==> src/rtl/voice_scheduler_pkg.sv <==
// voice_scheduler_pkg
//  Shared definitions for the chord voice scheduler:
//   - default sizes for NUM_VOICES, NOTE_W and DUR_W
//   - REST_NOTE: the note code that means "silence"
//   - AGE_W: width of the per-voice saturating age counters
//   - state_t: scheduler FSM states (IDLE, LOAD)
package voice_scheduler_pkg;

  localparam int NUM_VOICES_DEF = 3;
  localparam int NOTE_W_DEF     = 6;
  localparam int DUR_W_DEF      = 6;
  localparam int REST_NOTE      = 0;
  localparam int AGE_W          = 8;

  typedef enum logic {
    IDLE = 1'b0,
    LOAD = 1'b1
  } state_t;

endpackage

==> src/rtl/voice_scheduler_if.sv <==
// voice_scheduler_if
//  Note stream from the song reader into the scheduler.
//  Signals:
//   note_in      note code (0 = rest)
//   duration_in  duration in beats
//   note_valid   producer holds note_in/duration_in valid
//   note_ready   consumer can take the note this cycle
//  Handshake: a transfer happens on a rising clk edge where note_valid and
//  note_ready are both high. Once note_valid is raised the producer keeps
//  note_in/duration_in stable until that transfer; note_ready may rise and
//  fall freely and never depends combinationally on note_valid.
//  Modports: master = song reader, slave = scheduler.
interface voice_scheduler_if #(
  parameter int NOTE_W = 6,
  parameter int DUR_W  = 6
);
  logic [NOTE_W-1:0] note_in;
  logic [DUR_W-1:0]  duration_in;
  logic              note_valid;
  logic              note_ready;

  modport master (output note_in, output duration_in, output note_valid, input note_ready);
  modport slave  (input note_in, input duration_in, input note_valid, output note_ready);
endinterface

==> src/rtl/voice_scheduler_rr_picker.sv <==
// voice_scheduler_rr_picker
//  Combinational round-robin priority encoder. Scans free_mask starting at
//  index ptr and wrapping, and grants the first set bit.
//  Ports:
//   free_mask     in   N      candidate voices
//   ptr           in   IDX_W  index where the search starts
//   grant_onehot  out  N      one-hot grant (0 when nothing is free)
//   grant_idx     out  IDX_W  binary index of the grant
//   any           out  1      at least one candidate was found
module voice_scheduler_rr_picker #(
  parameter  int N     = 3,
  localparam int IDX_W = $clog2(N)
) (
  input  logic [N-1:0]     free_mask,
  input  logic [IDX_W-1:0] ptr,
  output logic [N-1:0]     grant_onehot,
  output logic [IDX_W-1:0] grant_idx,
  output logic             any
);

  always_comb begin
    int idx;
    grant_onehot = '0;
    grant_idx    = '0;
    any          = 1'b0;
    idx          = 0;
    for (int i = 0; i < N; i++) begin
      idx = (int'(ptr) + i) % N;
      if (!any && free_mask[idx]) begin
        any               = 1'b1;
        grant_idx         = IDX_W'(idx);
        grant_onehot[idx] = 1'b1;
      end
    end
  end

endmodule

==> src/rtl/voice_scheduler.sv <==
// voice_scheduler
//  Allocates notes from the song reader to NUM_VOICES note_player voices.
//  A voice is free when its done flag is high and it is not pending (loaded
//  but its done flag has not yet been seen low). Free voices are picked
//  round-robin starting one past the last loaded voice.
//  Optional feature macro: VOICE_STEAL_EN -- when no voice is free, the
//  oldest busy voice (largest age, lowest index on ties) is reallocated and
//  steal_pulse fires. Without it, note_ready waits for a free voice.
//  Ports:
//   clk, reset      clock, asynchronous active-low reset
//   play            playback enable; low blocks new acceptances
//   note_if         slave side of the note stream (valid/ready)
//   voice_done      per-voice done_with_note from the note_players
//   load_voice      one-hot, 1-cycle load strobe
//   note_out        registered note, stable while load_voice is high
//   duration_out    registered duration, stable while load_voice is high
//   active_count    registered number of busy voices
//   steal_pulse     1-cycle pulse when a busy voice is reallocated
//   fsm_state       current FSM state (debug)
module voice_scheduler
  import voice_scheduler_pkg::*;
#(
  parameter  int NUM_VOICES = NUM_VOICES_DEF,
  parameter  int NOTE_W     = NOTE_W_DEF,
  parameter  int DUR_W      = DUR_W_DEF,
  localparam int CNT_W      = $clog2(NUM_VOICES + 1),
  localparam int IDX_W      = $clog2(NUM_VOICES)
) (
  input  logic                  clk,
  input  logic                  reset,
  input  logic                  play,
  voice_scheduler_if.slave      note_if,
  input  logic [NUM_VOICES-1:0] voice_done,
  output logic [NUM_VOICES-1:0] load_voice,
  output logic [NOTE_W-1:0]     note_out,
  output logic [DUR_W-1:0]      duration_out,
  output logic [CNT_W-1:0]      active_count,
  output logic                  steal_pulse,
  output state_t                fsm_state
);

  state_t                state;
  logic [NUM_VOICES-1:0] pending;
  logic [NUM_VOICES-1:0] free_mask;
  logic [NUM_VOICES-1:0] busy;
  logic [NUM_VOICES-1:0] pick_oh;
  logic [NUM_VOICES-1:0] grant_oh;
  logic [IDX_W-1:0]      pick_idx;
  logic [IDX_W-1:0]      grant_idx;
  logic [IDX_W-1:0]      next_ptr;
  logic [IDX_W-1:0]      rr_ptr;
  logic [CNT_W-1:0]      busy_cnt;
  logic                  any_free;
  logic                  steal_ok;
  logic                  accept;
  logic                  is_rest;

  // A done flag rising in the accept cycle makes that voice free right away.
  assign free_mask = voice_done & ~pending;
  assign busy      = ~voice_done | pending;
  assign fsm_state = state;

  voice_scheduler_rr_picker #(.N(NUM_VOICES)) u_picker (
    .free_mask    (free_mask),
    .ptr          (rr_ptr),
    .grant_onehot (pick_oh),
    .grant_idx    (pick_idx),
    .any          (any_free)
  );

`ifdef VOICE_STEAL_EN
  logic [AGE_W-1:0]      age [NUM_VOICES];
  logic [NUM_VOICES-1:0] old_oh;
  logic [IDX_W-1:0]      old_idx;
  logic [AGE_W-1:0]      best_age;
  logic                  found;

  // Oldest non-free voice; strict '>' keeps the lowest index on ties.
  always_comb begin
    old_oh   = '0;
    old_idx  = '0;
    best_age = '0;
    found    = 1'b0;
    for (int v = 0; v < NUM_VOICES; v++) begin
      if (!free_mask[v] && (!found || age[v] > best_age)) begin
        found     = 1'b1;
        best_age  = age[v];
        old_idx   = IDX_W'(v);
        old_oh    = '0;
        old_oh[v] = 1'b1;
      end
    end
  end

  always_ff @(posedge clk or negedge reset) begin
    if (!reset) begin
      for (int v = 0; v < NUM_VOICES; v++) age[v] <= '0;
    end else begin
      for (int v = 0; v < NUM_VOICES; v++) begin
        if (load_voice[v])
          age[v] <= '0;
        else if (!voice_done[v] && age[v] != {AGE_W{1'b1}})
          age[v] <= age[v] + 1'b1;
      end
    end
  end

  always_ff @(posedge clk or negedge reset) begin
    if (!reset)
      steal_pulse <= 1'b0;
    else
      steal_pulse <= (state == IDLE) && accept && !is_rest && !any_free;
  end

  assign steal_ok  = 1'b1;
  assign grant_oh  = any_free ? pick_oh  : old_oh;
  assign grant_idx = any_free ? pick_idx : old_idx;
`else
  assign steal_ok    = 1'b0;
  assign steal_pulse = 1'b0;
  assign grant_oh    = pick_oh;
  assign grant_idx   = pick_idx;
`endif

  assign note_if.note_ready = play && (state == IDLE) && (any_free || steal_ok);
  assign accept             = note_if.note_valid && note_if.note_ready;
  assign is_rest            = (note_if.note_in == NOTE_W'(REST_NOTE));
  assign next_ptr           = (grant_idx == IDX_W'(NUM_VOICES - 1)) ? '0 : grant_idx + 1'b1;

  always_comb begin
    busy_cnt = '0;
    for (int v = 0; v < NUM_VOICES; v++) busy_cnt = busy_cnt + CNT_W'(busy[v]);
  end

  always_ff @(posedge clk or negedge reset) begin
    if (!reset) begin
      state        <= IDLE;
      load_voice   <= '0;
      note_out     <= '0;
      duration_out <= '0;
      rr_ptr       <= '0;
    end else begin
      load_voice <= '0;
      case (state)
        IDLE: begin
          // Rests are consumed here without touching voices or the pointer.
          if (accept && !is_rest) begin
            note_out     <= note_if.note_in;
            duration_out <= note_if.duration_in;
            load_voice   <= grant_oh;
            rr_ptr       <= next_ptr;
            state        <= LOAD;
          end
        end
        LOAD:    state <= IDLE;
        default: state <= IDLE;
      endcase
    end
  end

  // Pending bridges the gap between the strobe and the note_player
  // dropping its done flag.
  always_ff @(posedge clk or negedge reset) begin
    if (!reset) begin
      pending      <= '0;
      active_count <= '0;
    end else begin
      pending      <= (pending & voice_done) | load_voice;
      active_count <= busy_cnt;
    end
  end

endmodule

==> src/flat_wrapper.sv <==
// flat-port wrapper written by rule: the top's interface ports become plain ports
module voice_scheduler_flat import voice_scheduler_pkg::*;
#(
  parameter  int NUM_VOICES = NUM_VOICES_DEF,
  parameter  int NOTE_W     = NOTE_W_DEF,
  parameter  int DUR_W      = DUR_W_DEF,
  localparam int CNT_W      = $clog2(NUM_VOICES + 1),
  localparam int IDX_W      = $clog2(NUM_VOICES)
)
  (clk, reset, play, voice_done, load_voice, note_out, duration_out, active_count, steal_pulse, fsm_state, note_if_note_in, note_if_duration_in, note_if_note_valid, note_if_note_ready);
  voice_scheduler_if #(.NOTE_W(NOTE_W), .DUR_W(DUR_W)) note_if_i ();
  input  logic clk;
  input  logic reset;
  input  logic play;
  input  logic [NUM_VOICES-1:0] voice_done;
  output logic [NUM_VOICES-1:0] load_voice;
  output logic [NOTE_W-1:0] note_out;
  output logic [DUR_W-1:0] duration_out;
  output logic [CNT_W-1:0] active_count;
  output logic steal_pulse;
  output state_t fsm_state;
  input wire logic [$bits(note_if_i.note_in)-1:0] note_if_note_in;
  input wire logic [$bits(note_if_i.duration_in)-1:0] note_if_duration_in;
  input wire logic [$bits(note_if_i.note_valid)-1:0] note_if_note_valid;
  output wire logic [$bits(note_if_i.note_ready)-1:0] note_if_note_ready;
  assign note_if_i.note_in = note_if_note_in;
  assign note_if_i.duration_in = note_if_duration_in;
  assign note_if_i.note_valid = note_if_note_valid;
  assign note_if_note_ready = note_if_i.note_ready;
  voice_scheduler #(.NUM_VOICES(NUM_VOICES), .NOTE_W(NOTE_W), .DUR_W(DUR_W)) u_core (.clk(clk), .reset(reset), .play(play), .note_if(note_if_i), .voice_done(voice_done), .load_voice(load_voice), .note_out(note_out), .duration_out(duration_out), .active_count(active_count), .steal_pulse(steal_pulse), .fsm_state(fsm_state));
endmodule
==> config.mk <==
export PLATFORM = asap7
export DESIGN_NAME = voice_scheduler_flat
export DESIGN_NICKNAME = d
export VERILOG_FILES = /design/src/rtl/voice_scheduler_pkg.sv /design/src/rtl/voice_scheduler_if.sv /design/src/rtl/voice_scheduler_rr_picker.sv /design/src/rtl/voice_scheduler.sv /design/src/flat_wrapper.sv
export SDC_FILE = /design/constraint.sdc
export NUM_CORES = 1
export LEC_CHECK = 0
export BUFFER_PORTS_ARGS = -buffer_cell BUFx4_ASAP7_75t_R
export CAP_MARGIN = 20
export CORE_MARGIN = 1
export CORE_UTILIZATION = 35
export CORNER = BC
export DETAILED_ROUTE_END_ITERATION = 10
export GPL_ROUTABILITY_DRIVEN = 0
export PLACE_DENSITY_LB_ADDON = 0.05
export SLEW_MARGIN = 25
export SYNTH_ARGS = -nofsm -noshare
export SYNTH_HDL_FRONTEND = slang
export SYNTH_SLANG_ARGS = --single-unit
==> constraint.sdc <==
# times in ps, capacitances in fF
create_clock -name clk -period 238 [get_ports clk]
set_clock_uncertainty 10 [all_clocks]
set_input_delay 11.9 -clock clk [delete_from_list [all_inputs] [get_ports clk]]
set_output_delay 11.9 -clock clk [all_outputs]
set_load 0.5 [all_outputs]
==> results of run 1 <==
## cells by family (layout without fill, tap and decap cells)
group	after synthesis	after routing	synth area share, %
compound gates	26	26	16.6
fa+ha+maj	1	1	1.27
buf+inv	31	90	9.99
flops	23	23	54.3
other cells	2	24	0.545
simple gates	29	29	17.3
## state kept, by name (all words and copies together) (netlist names)
register             flops
u_core.pending           3
u_core.active_count      2
u_core.fsm_state         1
u_core.rr_ptr            2
u_core.load_voice        3
u_core.note_out          6
u_core.duration_out      6
## metrics by stage
| stage | hold WS (ps) | area (sq um) |
|---|---|---|
| after floorplan | -15.0 | 17.0 |
| after global placement | 10.4 | 21.9 |
| after CTS | 4.88 | 23.9 |
| final | 5.64 | 23.9 |
| after global routing | 4.23 | 23.9 |
| after detailed placement | 10.9 | 21.9 |
## how the worst max path moves through the flow
| stage | startpoint | end | slack (ps) | cells past startpoint |
|---|---|---|---|---|
| 6_report | u_core.pending[0]$_DFF_PN0_ | note_if_note_ready | 28 | 5 |
| 5_1_grt | u_core.pending[0]$_DFF_PN0_ | note_if_note_ready | 21 | 5 |
| 4_1_cts | u_core.pending[0]$_DFF_PN0_ | note_if_note_ready | 29 | 5 |
| 3_5_place_dp | u_core.pending[0]$_DFF_PN0_ | u_core.note_out[3]$_DFFE_PN0P_ | 51 | 5 |
| 2_1_floorplan | u_core.fsm_state$_DFF_PN0_ | u_core.rr_ptr[1]$_DFFE_PN0P_ | 65 | 5 |
| 3_3_place_gp | u_core.pending[0]$_DFF_PN0_ | u_core.note_out[3]$_DFFE_PN0P_ | 53 | 5 |
## worst register-to-register path: stages (launching register included)
cell and delay, ps:
DFFASRHQNx1 51, AND2x4 21, INVx3 9, AND3x2 38, NOR2x2 33, OA21x2 27
## cell type report
cell class | instances | area share [%]
clock buffers | 4 | 1.89
inverters | 27 | 5.07
multi-input cells | 56 | 23.6
flip-flops and latches | 23 | 36.5
well taps | 48 | 5.86
tie cells | 24 | 4.40
repair buffers | 59 | 22.6
## routing by layer
metal  vias up  GRT usage, %  wire length (um)
M7           -             0                 0
M6           0             0                 0
M5           0          3.54                26
M4          27          1.82                23
M3          65          9.56               139
M2         660          11.3               121
M1         491             -                 -
## report_power, final
group | internal (mW) | total [mW] | switching (mW)
logic | 0.0833 | 0.137 | 0.0537
registers | 0.150 | 0.162 | 0.0121
clock network | 0.0457 | 0.0895 | 0.0438
total | 0.279 | 0.389 | 0.110
## placed cells by master, fill, tap and decap left out
cell,n
OA21x2,12
BUFx12,1
OR2x2,2
OA211x2,2
OAI22x1,1
AND3x1,1
AND2x4,1
TIELOx1,1
BUFx2,24
AO21x1,8
AO32x1,1
TIEHIx1,23
BUFx4,37
DFFASRHQNx1,23
INVx3,1
FAx1,1
NAND2x1,4
BUFx3,1
OR4x1,1
OR3x1,13
AND4x1,2
NOR2x2,1
AND3x2,1
NOR2x1,2
INVx1,26
NAND2x2,1
AO22x1,1
OAI21x1,1
==> results by stage, run 1 <==
Detailed routing:
- For this run, the detailed router's first-pass iteration total came to 3.
- The detailed-route wire length is 311 um.
- After detailed routing, the number of remaining DRC violations is 0.
- After detailed routing, the number of vias per cell comes to roughly 5.2.
- For this block, the initial DRC count from the detailed router was 39.
- Summing over every cut layer, the via total after detailed routing is between 1000 and 1500.
- The count of nets left with antenna violations once routing finished came out at 0.
- The average wire length per cell after detail routing is 1.29 um.

Clock tree:
- The maximum root-to-sink buffer count is 2.
- The clock tree from TritonCTS is done.
- The hold buffer count at cts is 21.
- Clock-pin slew was measured on the worst setup and hold paths at roughly 29 ps.
- The later-pin clock latency in the skew report is 36 ps.
- In this run the post-CTS setup repair buffer count came out at 0.
- The clock net sink count is 23.
- The level count of the clock H-tree is 1.
- The buffer cell driving the clock tree root is BUFx2.
- Buffers inserted during clock tree synthesis total 3.
- Gates resized during post-CTS repair numbered 0.

Die:
- The die is between 8 and 9 um tall.
- The site row count is 24.
- The core region area is 43.4 sq um.
- The die is 8.77 um wide.
- Once the floorplan was initialized, standard cells occupied 37.0% of the core.
- The die footprint is 76.9 sq um.
- The I/O pin total is 39.

Power and ir drop:
- Summed over all cells, the static leakage comes to 11.7 nW.
- IR analysis of the VDD net gives a maximum drop of approximately 3.4 mV.
- The total power density per cell area is 16300 nW/um^2.
- The total power after layout is 0.389 mW.

Final layout:
- The number of standard cells in the final layout excluding fillers is 241.
- The filler cells instantiated in the layout total about 260.
- From synthesis to final layout, the design area changed by 48.7%.
- The layout cell share with drive strength beyond 1 is between 40% and 50%.
- The post-layout utilization of the core is 55.0%.
- The final layout contains 214 nets.
- The sequential cells in the finished layout cover a total of just under 9 sq um.
- The diode insertion count for antenna repair is 0.
- The total area of multi-input combinational cells is 5.64 sq um.

Timing:
- Measured against its own limit, the worst slew margin works out to 77.2%.
- The final-report hold violation count is 0.
- In the finished design, the share of the clock period the worst path needs comes to 88.2%.
- For the pin with the worst max-slew slack, the measured transition is roughly 73 ps.
- The clock period minus final worst setup slack is 210 ps.
- Setup repair after global routing left no endpoint under its margin.
- After routing, the total negative slack on setup checks comes to 0 ps.
- The final max-slew violation count is 0.
- The timing-limited maximum frequency is 4760 MHz.
- Setup violations remaining at the end of the flow were counted as 0.
- In the post-route analysis, the smallest setup slack over all paths is 28.1 ps.

Worst hold path:
- The worst hold path begins at voice_done[1].
- The classification of the worst-slack hold path is primary input to flip-flop.
- Along the worst hold path, the cell count comes to 4.
- The end point of the worst hold path is u_core.pending[1]$_DFF_PN0_.

GRT:
- The first global-routing pass estimated 515 um of wire.
- Entering global routing, the biggest net connects 24 pins.
- The number of global-route vias before repair was 1228.
- Global routing used 5.30% of the available tracks.
- The total overflow reported by the global router is 0.

Yosys:
- For this run, the number of Yosys warnings is 1.
- The synthesized netlist occupies a cell area of roughly 16 sq um.
- A synthesized cell averages ~0.14 sq um.
- Yosys attributes the largest share of cell area to DFFASRHQNx1, OA21x2, INVx1.
- The share of synthesized flip-flops with an asynchronous set or reset is 100%.
- The synthesized design spends more area on one cell type than any other, namely DFFASRHQNx1.
- Sequential elements use 54.3% of the synthesized area.
- The number of flip-flops and latches in the synthesized netlist is 23.
- The distinct cell type count after synthesis is 27.
- By count the netlist is led by INVx1, DFFASRHQNx1, OR3x1.
- The gate count of the mapped netlist is 112.
- After synthesis, the largest area contributor takes up a little over half of total cell area.
- Among all flip-flop cells after synthesis, the most frequent one is DFFASRHQNx1.
- INVx1 is the most common cell in the netlist.

Setup path:
- The slowest stage cell on the critical path is DFFASRHQNx1.
- In this run the critical register-to-register path is launched from u_core.pending[0]$_DFF_PN0_.
- The reg-to-reg endpoint is u_core.note_out[0]$_DFFE_PN0P_.
- The required time of the critical path is about 220 ps.
- The start-to-end type of the worst setup path is flip-flop to primary output.
- Along the worst path, the maximum fanout reaches 14.
- The kind of cell with the highest combined delay along the critical path is simple AND/OR/NAND/NOR gates.
- STA classifies the critical path endpoint as a primary output.
- The flop-to-flop setup slack is ~47 ps.
- The largest single stage delay on the critical path is approximately 50 ps.
- Measured in cells, the most critical reg-to-reg path has a length of 5.
- STA classifies the critical path startpoint as a flip-flop.
- Walking the worst path, the cells encountered are AND2x4, INVx3, AND3x2, NOR2x1, BUFx4.
- The critical path contains buffers and inverters numbering 2 combined.
- The data arrival time at the worst-slack endpoint is 188 ps.

Placement:
- OpenSTA, run right after detailed placement, puts the worst setup slack at 51.3 ps.
- The wire-length estimate of the detail-placed layout is 246 um.
- Counting tap cells, the placed design contains a total of 216 instances.
- Input and output buffers added on the ports amount to 37.

Run status:
- The flow ran to the end, and the final reports show no timing, DRC or antenna violations.

Flow run:
- The number of maximum-capacitance constraint violations is 0.
(Power assumes the default switching activity.)
==> run 2, diff against run 1 <==
--- a/config.mk
+++ b/config.mk
@@ -7,11 +7,13 @@
 export LEC_CHECK = 0
 export BUFFER_PORTS_ARGS = -buffer_cell BUFx4_ASAP7_75t_R
 export CAP_MARGIN = 20
+export CORE_ASPECT_RATIO = 0.75
 export CORE_MARGIN = 1
 export CORE_UTILIZATION = 35
 export CORNER = BC
 export DETAILED_ROUTE_END_ITERATION = 10
 export GPL_ROUTABILITY_DRIVEN = 0
+export GPL_TIMING_DRIVEN = 0
 export PLACE_DENSITY_LB_ADDON = 0.05
 export SLEW_MARGIN = 25
 export SYNTH_ARGS = -nofsm -noshare
==> run 2 against run 1 <==
  * Setup slack got worse by 9.6 ps
  * Via count up 2.9%
  * Sequential power is essentially flat
  * Utilization shrank 0.58 points
  * Sequential cell count did not move
  * First-iteration DRC count shrank 44%
  * Fmax down 4.4%
  * Critical endpoint unchanged
  * Largest power group unchanged
==> results by stage, run 2 (synthesis results as in run 1) <==
Run status:
- The flow ran to the end, and the final reports show no timing, DRC or antenna violations.

Clock tree:
- The clock net sink count is 23 (unchanged).
- The quantity of gates resized following cts is 0 (unchanged).
- The later-pin clock latency in the skew report came to 37 ps (about the same).
- The maximum root-to-sink buffer count is 2 (unchanged).
- TritonCTS built the clock tree.
- The number of buffers created by CTS came to 3 (unchanged).
- The hold buffer count at cts is 21 (unchanged).
- The level count of the clock H-tree is 1 (unchanged).
- The buffer cell driving the clock tree root is BUFx2.
- The post-CTS repair timing setup buffer count is 0 (unchanged).
- The clock slew seen by the registers of the worst setup and hold paths is 30 ps (+2 ps).

Timing:
- The final count of negative-setup-slack endpoints is 0 (unchanged).
- The timing-limited maximum frequency was 4560 MHz (-4.4%).
- The final sum of negative setup slack is 0 ps (unchanged).
- The post-route clock period utilization is 92.2% (+4.0 points).
- Setup repair after global routing left no endpoint under its margin.
- The clock period minus final worst setup slack was 219 ps (+9.59 ps).
- The slew at the pin closest to its max-slew limit came to 76.4 ps (+3.35 ps).
- The relative slew slack was 76.1% (-1.0 points).
- The final-report hold violation count is 0 (unchanged).
- The worst hold-check slack was 3.93 ps (-1.71 ps).
- The final max-slew violation count is 0 (unchanged).

Power and ir drop:
- The worst IR drop on VDD is 5.17 mV (+53%).
- The total power after layout came to 0.394 mW (+1.4%).
- The total power density per cell area came to 16400 nW/um^2 (+0.86%).
- The leakage power summed over all cells is 12.0 nW (+2.6%).

GRT:
- The largest net degree at the start of global routing was 24 (unchanged).
- The first-pass GRT wire length is 575 um (+12%).
- The number of global-route vias before repair was 1295 (+5.5%).
- The combined global-route utilization of all metal layers came to 5.91% (+0.61 points).
- The total overflow reported by the global router is 0 (unchanged).

Detailed routing:
- The count of unresolved DRC violations after routing is 0 (unchanged).
- The total length of routed M3 wires came to 150 um (+7.9%).
- The number of routed nets with antenna violations was 0 (unchanged).
- The number of vias per cell came to 5.37 (+4.2%).
- The routed length on M2 is 138 um (+14%).
- The iteration-0 DRC count of the detailed router is 22 (-44%).
- The routed length on M4 is 31 um (+35%).
- The via total after detailed routing came to 1279 (+2.9%).
- The detailed-router iteration count before antenna repair came to 2 (-1).
- The average wire length per cell after detail routing is 1.41 um (+9.1%).
- The detailed-route wire length was 335 um (+7.7%).

Die:
- The starting utilization of the core area is 36.4% (-0.59 points).
- The core region area is 44.1 sq um (+1.6%).
- The die footprint is 77.2 sq um (+0.37%).
- The I/O pin total is 39 (unchanged).
- The die height is 7.87 um (-10%).
- The die extent in x is 9.82 um (+12%).
- The site row count is 21 (-13%).

Final layout:
- The relative area change from synthesis to final layout is 49.5%.
- The commonest non-fill, non-tap cell in the layout is BUFx4.
- The number of standard cells in the final layout excluding fillers is 238 (-1.2%).
- The total of fill cells in the finished design is 242 (-7.3%).
- The diode insertion count for antenna repair is 0 (unchanged).
- In the final layout, the registers with the most flip-flops are u_core.duration_out (6), u_core.note_out (6).
- The final instance area is 24.0 sq um (+0.55%).
- The post-layout net count was 217 (+1.4%).
- The library cells used most frequently in the layout, excluding fill and tap cells, are BUFx4, INVx1, BUFx2, DFFASRHQNx1, TIEHIx1.
- The total area of multi-input combinational cells is 5.64 sq um (unchanged).
- The sequential cell area in the final layout is 8.72 sq um (unchanged).
- The layout cell share with drive strength beyond 1 is 44.4% (+0.86 points).

Setup path:
- The data arrival time at the worst-slack endpoint is 198 ps (+10 ps).
- The worst setup path is of the flip-flop to primary output kind.
- STA classifies the critical path endpoint as a primary output.
- The required time of the critical path is 216 ps (about the same).
- The maximum net fanout on the critical path is 10 (-4).
- STA classifies the critical path startpoint as a flip-flop.

Placement:
- The placement-stage cell area is 22.0 sq um (+0.60%).
- The number of buffers inserted by port buffering came to 37 (unchanged).
- The detailed-placement wirelength estimate is 249 um (+1.1%).
- The count of placed standard cells including taps is 213 (-1.4%).

Flow run:
- The number of maximum-capacitance constraint violations is 0 (unchanged).

Worst hold path:
- In this run the worst hold path is classified as primary input to flip-flop.
==> run 2: changes by cell type in the layout (fill, tap and decap cells not counted) <==
cell / previous run / this run
BUFx6f: 0 / 1
BUFx3: 1 / 2
BUFx2: 24 / 25
==> run 2: area by class of cell <==
type / instances / area share, %
sequential: 23 / 36.3
multi-input combinational: 56 / 23.5
timing repair buffer: 58 / 22.1
tap: 42 / 5.10
inverter: 27 / 5.04
tie: 24 / 4.37
clock buffer: 4 / 1.88
buffer: 4 / 1.64
==> run 2: worst paths after layout <==
| check | from | endpoint | slack [ps] | cells past startpoint |
|---|---|---|---|---|
| worst max-delay path | u_core.pending[1]$_DFF_PN0_ | note_if_note_ready | 19 | 5 |
| worst min-delay path | voice_done[1] | u_core.pending[1]$_DFF_PN0_ | 4 | 4 |
| worst max register to register | u_core.fsm_state$_DFF_PN0_ | u_core.rr_ptr[1]$_DFFE_PN0P_ | 48 | 5 |
| worst min register to register | u_core.rr_ptr[1]$_DFFE_PN0P_ | u_core.rr_ptr[1]$_DFFE_PN0P_ | 36 | 1 |
| max in group asynchronous | reset | u_core.fsm_state$_DFF_PN0_ | 188 | 4 |
| min in group asynchronous | reset | u_core.active_count[0]$_DFF_PN0_ | 9 | 4 |
==> run 2: power breakdown <==
| group | internal, mW | total [mW] | leakage [nW] | switching (mW) |
|---|---|---|---|---|
| Combinational | 0.0852 | 0.140 | 8.95 | 0.0548 |
| Sequential | 0.150 | 0.162 | 2.65 | 0.0122 |
| Clock | 0.0458 | 0.0919 | 0.359 | 0.0462 |
==> run 2: metal layers <==
layer | share of wire, % | track usage (%) | up-vias
M7 | 0 | 0 | -
M6 | 0 | 0 | 0
M5 | 4.2 | 1.91 | 0
M4 | 9.3 | 2.71 | 24
M3 | 45 | 11.4 | 77
M2 | 41 | 13.0 | 680
M1 | - | - | 498
==> run 2: critical path, cell delays in order (launching register included) <==
cell	delay, ps
DFFASRHQNx1	49
NAND2x1	28
AND3x2	32
BUFx3	23
NOR2x1	8
BUFx4	18
==> run 2: through the flow <==
| step | setup slack (ps) | utilization [%] |
|---|---|---|
| detailed placement | 53.2 | 49.9 |
| floorplan | 64.6 | - |
| global route | 11.6 | 54.4 |
| global placement | 56.1 | 49.9 |
| CTS | 16.8 | 54.4 |
| finish | 18.5 | 54.4 |
==> run 3, diff against run 2 <==
--- a/config.mk
+++ b/config.mk
@@ -5,8 +5,8 @@
 export SDC_FILE = /design/constraint.sdc
 export NUM_CORES = 1
 export LEC_CHECK = 0
+export ABC_AREA = 1
 export BUFFER_PORTS_ARGS = -buffer_cell BUFx4_ASAP7_75t_R
-export CAP_MARGIN = 20
 export CORE_ASPECT_RATIO = 0.75
 export CORE_MARGIN = 1
 export CORE_UTILIZATION = 35
==> run 3 against run 2 <==
  * Final area up 29%
  * Fmax fell by 4.2%
  * Non-clock buffer count is 27 higher
  * Sequential power increased by 51%
  * Critical path type unchanged
  * Sequential cell count unchanged
  * Setup slack worse by 9.5 ps
  * Clock-buffer cell count did not move
  * Utilization shrank 0.24 points
  * Synthesized cell count rose by 37%
==> results by stage, run 3 <==
Power and ir drop:
- The worst IR drop on VDD is 7.11 mV (+38%).
- The total power density per cell area was 29700 nW/um^2 (+81%).
- The leakage power summed over all cells is 15.1 nW (+26%).

Detailed routing:
- The number of vias per cell is 5.17 (-3.8%).
- The number of routed nets with antenna violations is 0 (unchanged).
- The detailed-router iteration count before antenna repair is 2 (unchanged).
- The iteration-0 DRC count of the detailed router came to 11 (-50%).
- The via total after detailed routing is 1613 (+26%).
- The count of unresolved DRC violations after routing came to 0 (unchanged).
- The average wire length per cell after detail routing is 1.29 um (-8.5%).
- The detailed-route wire length was 402 um (+20%).

Setup path:
- STA classifies the critical path startpoint as a flip-flop.
- The data arrival time at the worst-slack endpoint is 207 ps (+10 ps).
- The slowest stage cell on the critical path is DFFASRHQNx1.
- The critical path's top delay family is flip-flops.
- The setup path with the least slack is of type flip-flop to primary output.
- The maximum net fanout on the critical path came to 5 (-5).
- STA classifies the critical path endpoint as a primary output.
- The critical path buffer and inverter count is 3 (+1).
- The worst stage delay on the critical path is 49 ps (about the same).
- Traced cell by cell, the critical path runs through BUFx6f, INVx5, NAND2x2, NOR2x1, AOI21x1, NOR2x1, AOI21x1, BUFx4.
- The required time of the critical path is 216 ps (about the same).

Yosys:
- The number of flip-flops and latches in the synthesized netlist is 23 (unchanged).
- The largest total area in the synthesized netlist belongs to DFFASRHQNx1.
- The share of synthesized flip-flops with an asynchronous set or reset was 100% (unchanged).
- Among all cell types in the netlist, the one instantiated most often is INVx1.
- The count of warnings emitted by yosys is 1 (unchanged).
- By area the synthesized netlist is led by DFFASRHQNx1, OAI21x1, INVx1.
- The gate count of the mapped netlist came to 153 (+37%).
- The average size of a mapped cell is 0.134 sq um (-6.7%).
- The distinct cell type count after synthesis is 24 (-11%).
- Counting instances in the post-synthesis netlist gives the leading cell types as INVx1, OAI21x1, DFFASRHQNx1.
- The sequential share of the synthesized area is 42.6% (-12 points).
- The synthesized area came to 20.5 sq um (+28%).
- For this run, the leading register cell type out of synthesis is DFFASRHQNx1.
- The area share of the largest cell type after synthesis is 42.6% (-12 points).

Timing:
- The worst hold-check slack is 2.41 ps (-1.52 ps).
- The relative slew slack was 75.5% (-0.67 points).
- The timing-limited maximum frequency is 4370 MHz (-4.2%).
- The final sum of negative setup slack was 0 ps (unchanged).
- The final max-slew violation count was 0 (unchanged).
- The final-report hold violation count came to 0 (unchanged).
- The clock period minus final worst setup slack is 229 ps (+9.53 ps).
- The final count of negative-setup-slack endpoints came to 0 (unchanged).
- The post-route clock period utilization is 96.2% (+4.0 points).
- The slew at the pin closest to its max-slew limit is 78.5 ps (+2.15 ps).
- Setup repair after global routing left no endpoint under its margin.

Die:
- The site row count came to 24 (+14%).
- The I/O pin total came to 39 (unchanged).
- The starting utilization of the core area is 35.9% (-0.52 points).
- The core region area was 57.0 sq um (+29%).
- The die height is 8.62 um (+9.6%).
- The die footprint was 93.4 sq um (+21%).
- The die extent in x is 10.8 um (+10%).

GRT:
- The largest net degree at the start of global routing was 24 (unchanged).
- The number of global-route vias before repair is 1594 (+23%).
- The combined global-route utilization of all metal layers is 5.54% (-0.37 points).
- The total overflow reported by the global router is 0 (unchanged).
- The first-pass GRT wire length was 688 um (+20%).

Final layout:
- The total of fill cells in the finished design is 326 (+35%).
- The largest registers in the layout are u_core.duration_out (6), u_core.note_out (6).
- The post-layout utilization of the core is 54.2% (-0.24 points).
- The diode insertion count for antenna repair is 0 (unchanged).
- The final instance area is 30.9 sq um (+29%).
- The relative area change from synthesis to final layout is 51.0%.
- The post-layout net count was 285 (+31%).
- Leaving out fill and tap cells, the most frequent cells in the layout are INVx1, BUFx2, OAI21x1, BUFx4.
- The layout cell share with drive strength beyond 1 came to 40.9% (-3.5 points).
- The commonest non-fill, non-tap cell in the layout is INVx1.

Clock tree:
- The clock net sink count is 23 (unchanged).
- The buffer cell driving the clock tree root is BUFx2.
- The level count of the clock H-tree was 1 (unchanged).
- The later-pin clock latency in the skew report is 36 ps (about the same).
- The maximum root-to-sink buffer count came to 2 (unchanged).
- The clock tree from TritonCTS is done.
- The number of buffers created by CTS is 3 (unchanged).
- The clock slew seen by the registers of the worst setup and hold paths is 30 ps (about the same).

Placement:
- The placement-stage cell area is 26.6 sq um (+21%).
- The number of buffers inserted by port buffering was 37 (unchanged).
- The detailed-placement wirelength estimate came to 301 um (+21%).

Flow run:
- The number of maximum-capacitance constraint violations is 0 (unchanged).

Run status:
- The run finished with clean final reports.

Worst hold path:
- The classification of the worst-slack hold path is primary input to flip-flop.
==> run 3: cell type report <==
class | count | area, sq um | area share [%]
tie | 24 | 1.05 | 3.40
timing repair buffer | 85 | 7.57 | 24.5
multi-input combinational | 77 | 9.01 | 29.2
sequential | 23 | 8.72 | 28.2
clock buffer | 4 | 0.452 | 1.46
inverter | 47 | 2.19 | 7.08
tap | 48 | 1.40 | 4.53
buffer | 4 | 0.525 | 1.70
==> run 3: path summary, 6_finish.rpt <==
check	startpoint	endpoint	slack [ps]	depth (start not counted)
setup / recovery	u_core.rr_ptr[1]$_DFFE_PN0P_	note_if_note_ready	9	8
hold / removal	note_if_duration_in[0]	u_core.duration_out[0]$_DFFE_PN0P_	2	5
setup reg to reg	u_core.rr_ptr[1]$_DFFE_PN0P_	u_core.duration_out[3]$_DFFE_PN0P_	10	10
hold reg to reg	u_core.duration_out[2]$_DFFE_PN0P_	u_core.duration_out[2]$_DFFE_PN0P_	35	3
max in group asynchronous	reset	u_core.pending[2]$_DFF_PN0_	188	4
min in group asynchronous	reset	u_core.note_out[5]$_DFFE_PN0P_	10	4
==> run 3: what timing repair did <==
item	CTS	global route
pin swaps	0	4
setup buffers	3	9
hold endpoints to repair	41	0
gates resized for setup	1	2
setup endpoints to repair	12	12
hold buffers	36	0
==> run 3: through the flow <==
step	cells	worst slack, ps	power [mW]
after floorplan	175	10.3	0.621
after global placement	260	-4.56	0.757
after detailed placement	260	-4.47	0.763
after CTS	303	3.76	0.892
after global routing	312	1.03	0.955
final	312	8.99	0.917
==> run 3: power by group <==
group | leakage (nW) | internal [mW] | switching (mW)
combinational | 12.2 | 0.271 | 0.309
clock | 0.359 | 0.0458 | 0.0464
sequential | 2.55 | 0.220 | 0.0251
==> run 3: layer usage <==
layer | global-route usage (%) | share of wire, % | wire length (um) | up-vias
M1 | - | - | - | 663
M2 | 12.0 | 39 | 155 | 861
M3 | 10.5 | 48 | 193 | 70
M4 | 2.74 | 8.7 | 35 | 19
M5 | 1.87 | 4.2 | 17 | 0
M6 | 0 | 0 | 0 | 0
M7 | 0 | 0 | 0 | -
==> run 3: kinds of logic after synthesis <==
group	after synthesis	synth area share, %
XOR/XNOR	1	0.783
AO/OA/AOI/OAI	48	27.6
buffers and inverters	51	13.0
other	2	0.427
AND/OR/NAND/NOR	27	14.6
flip-flops	23	42.6
adder cells (fa/ha/maj)	1	0.997
==> run 3: tightest hold or removal path, cell delays in order <==
cell and delay [ps]:
BUFx2 10, BUFx4 17, BUFx2 13, INVx1 6, OAI21x1 6
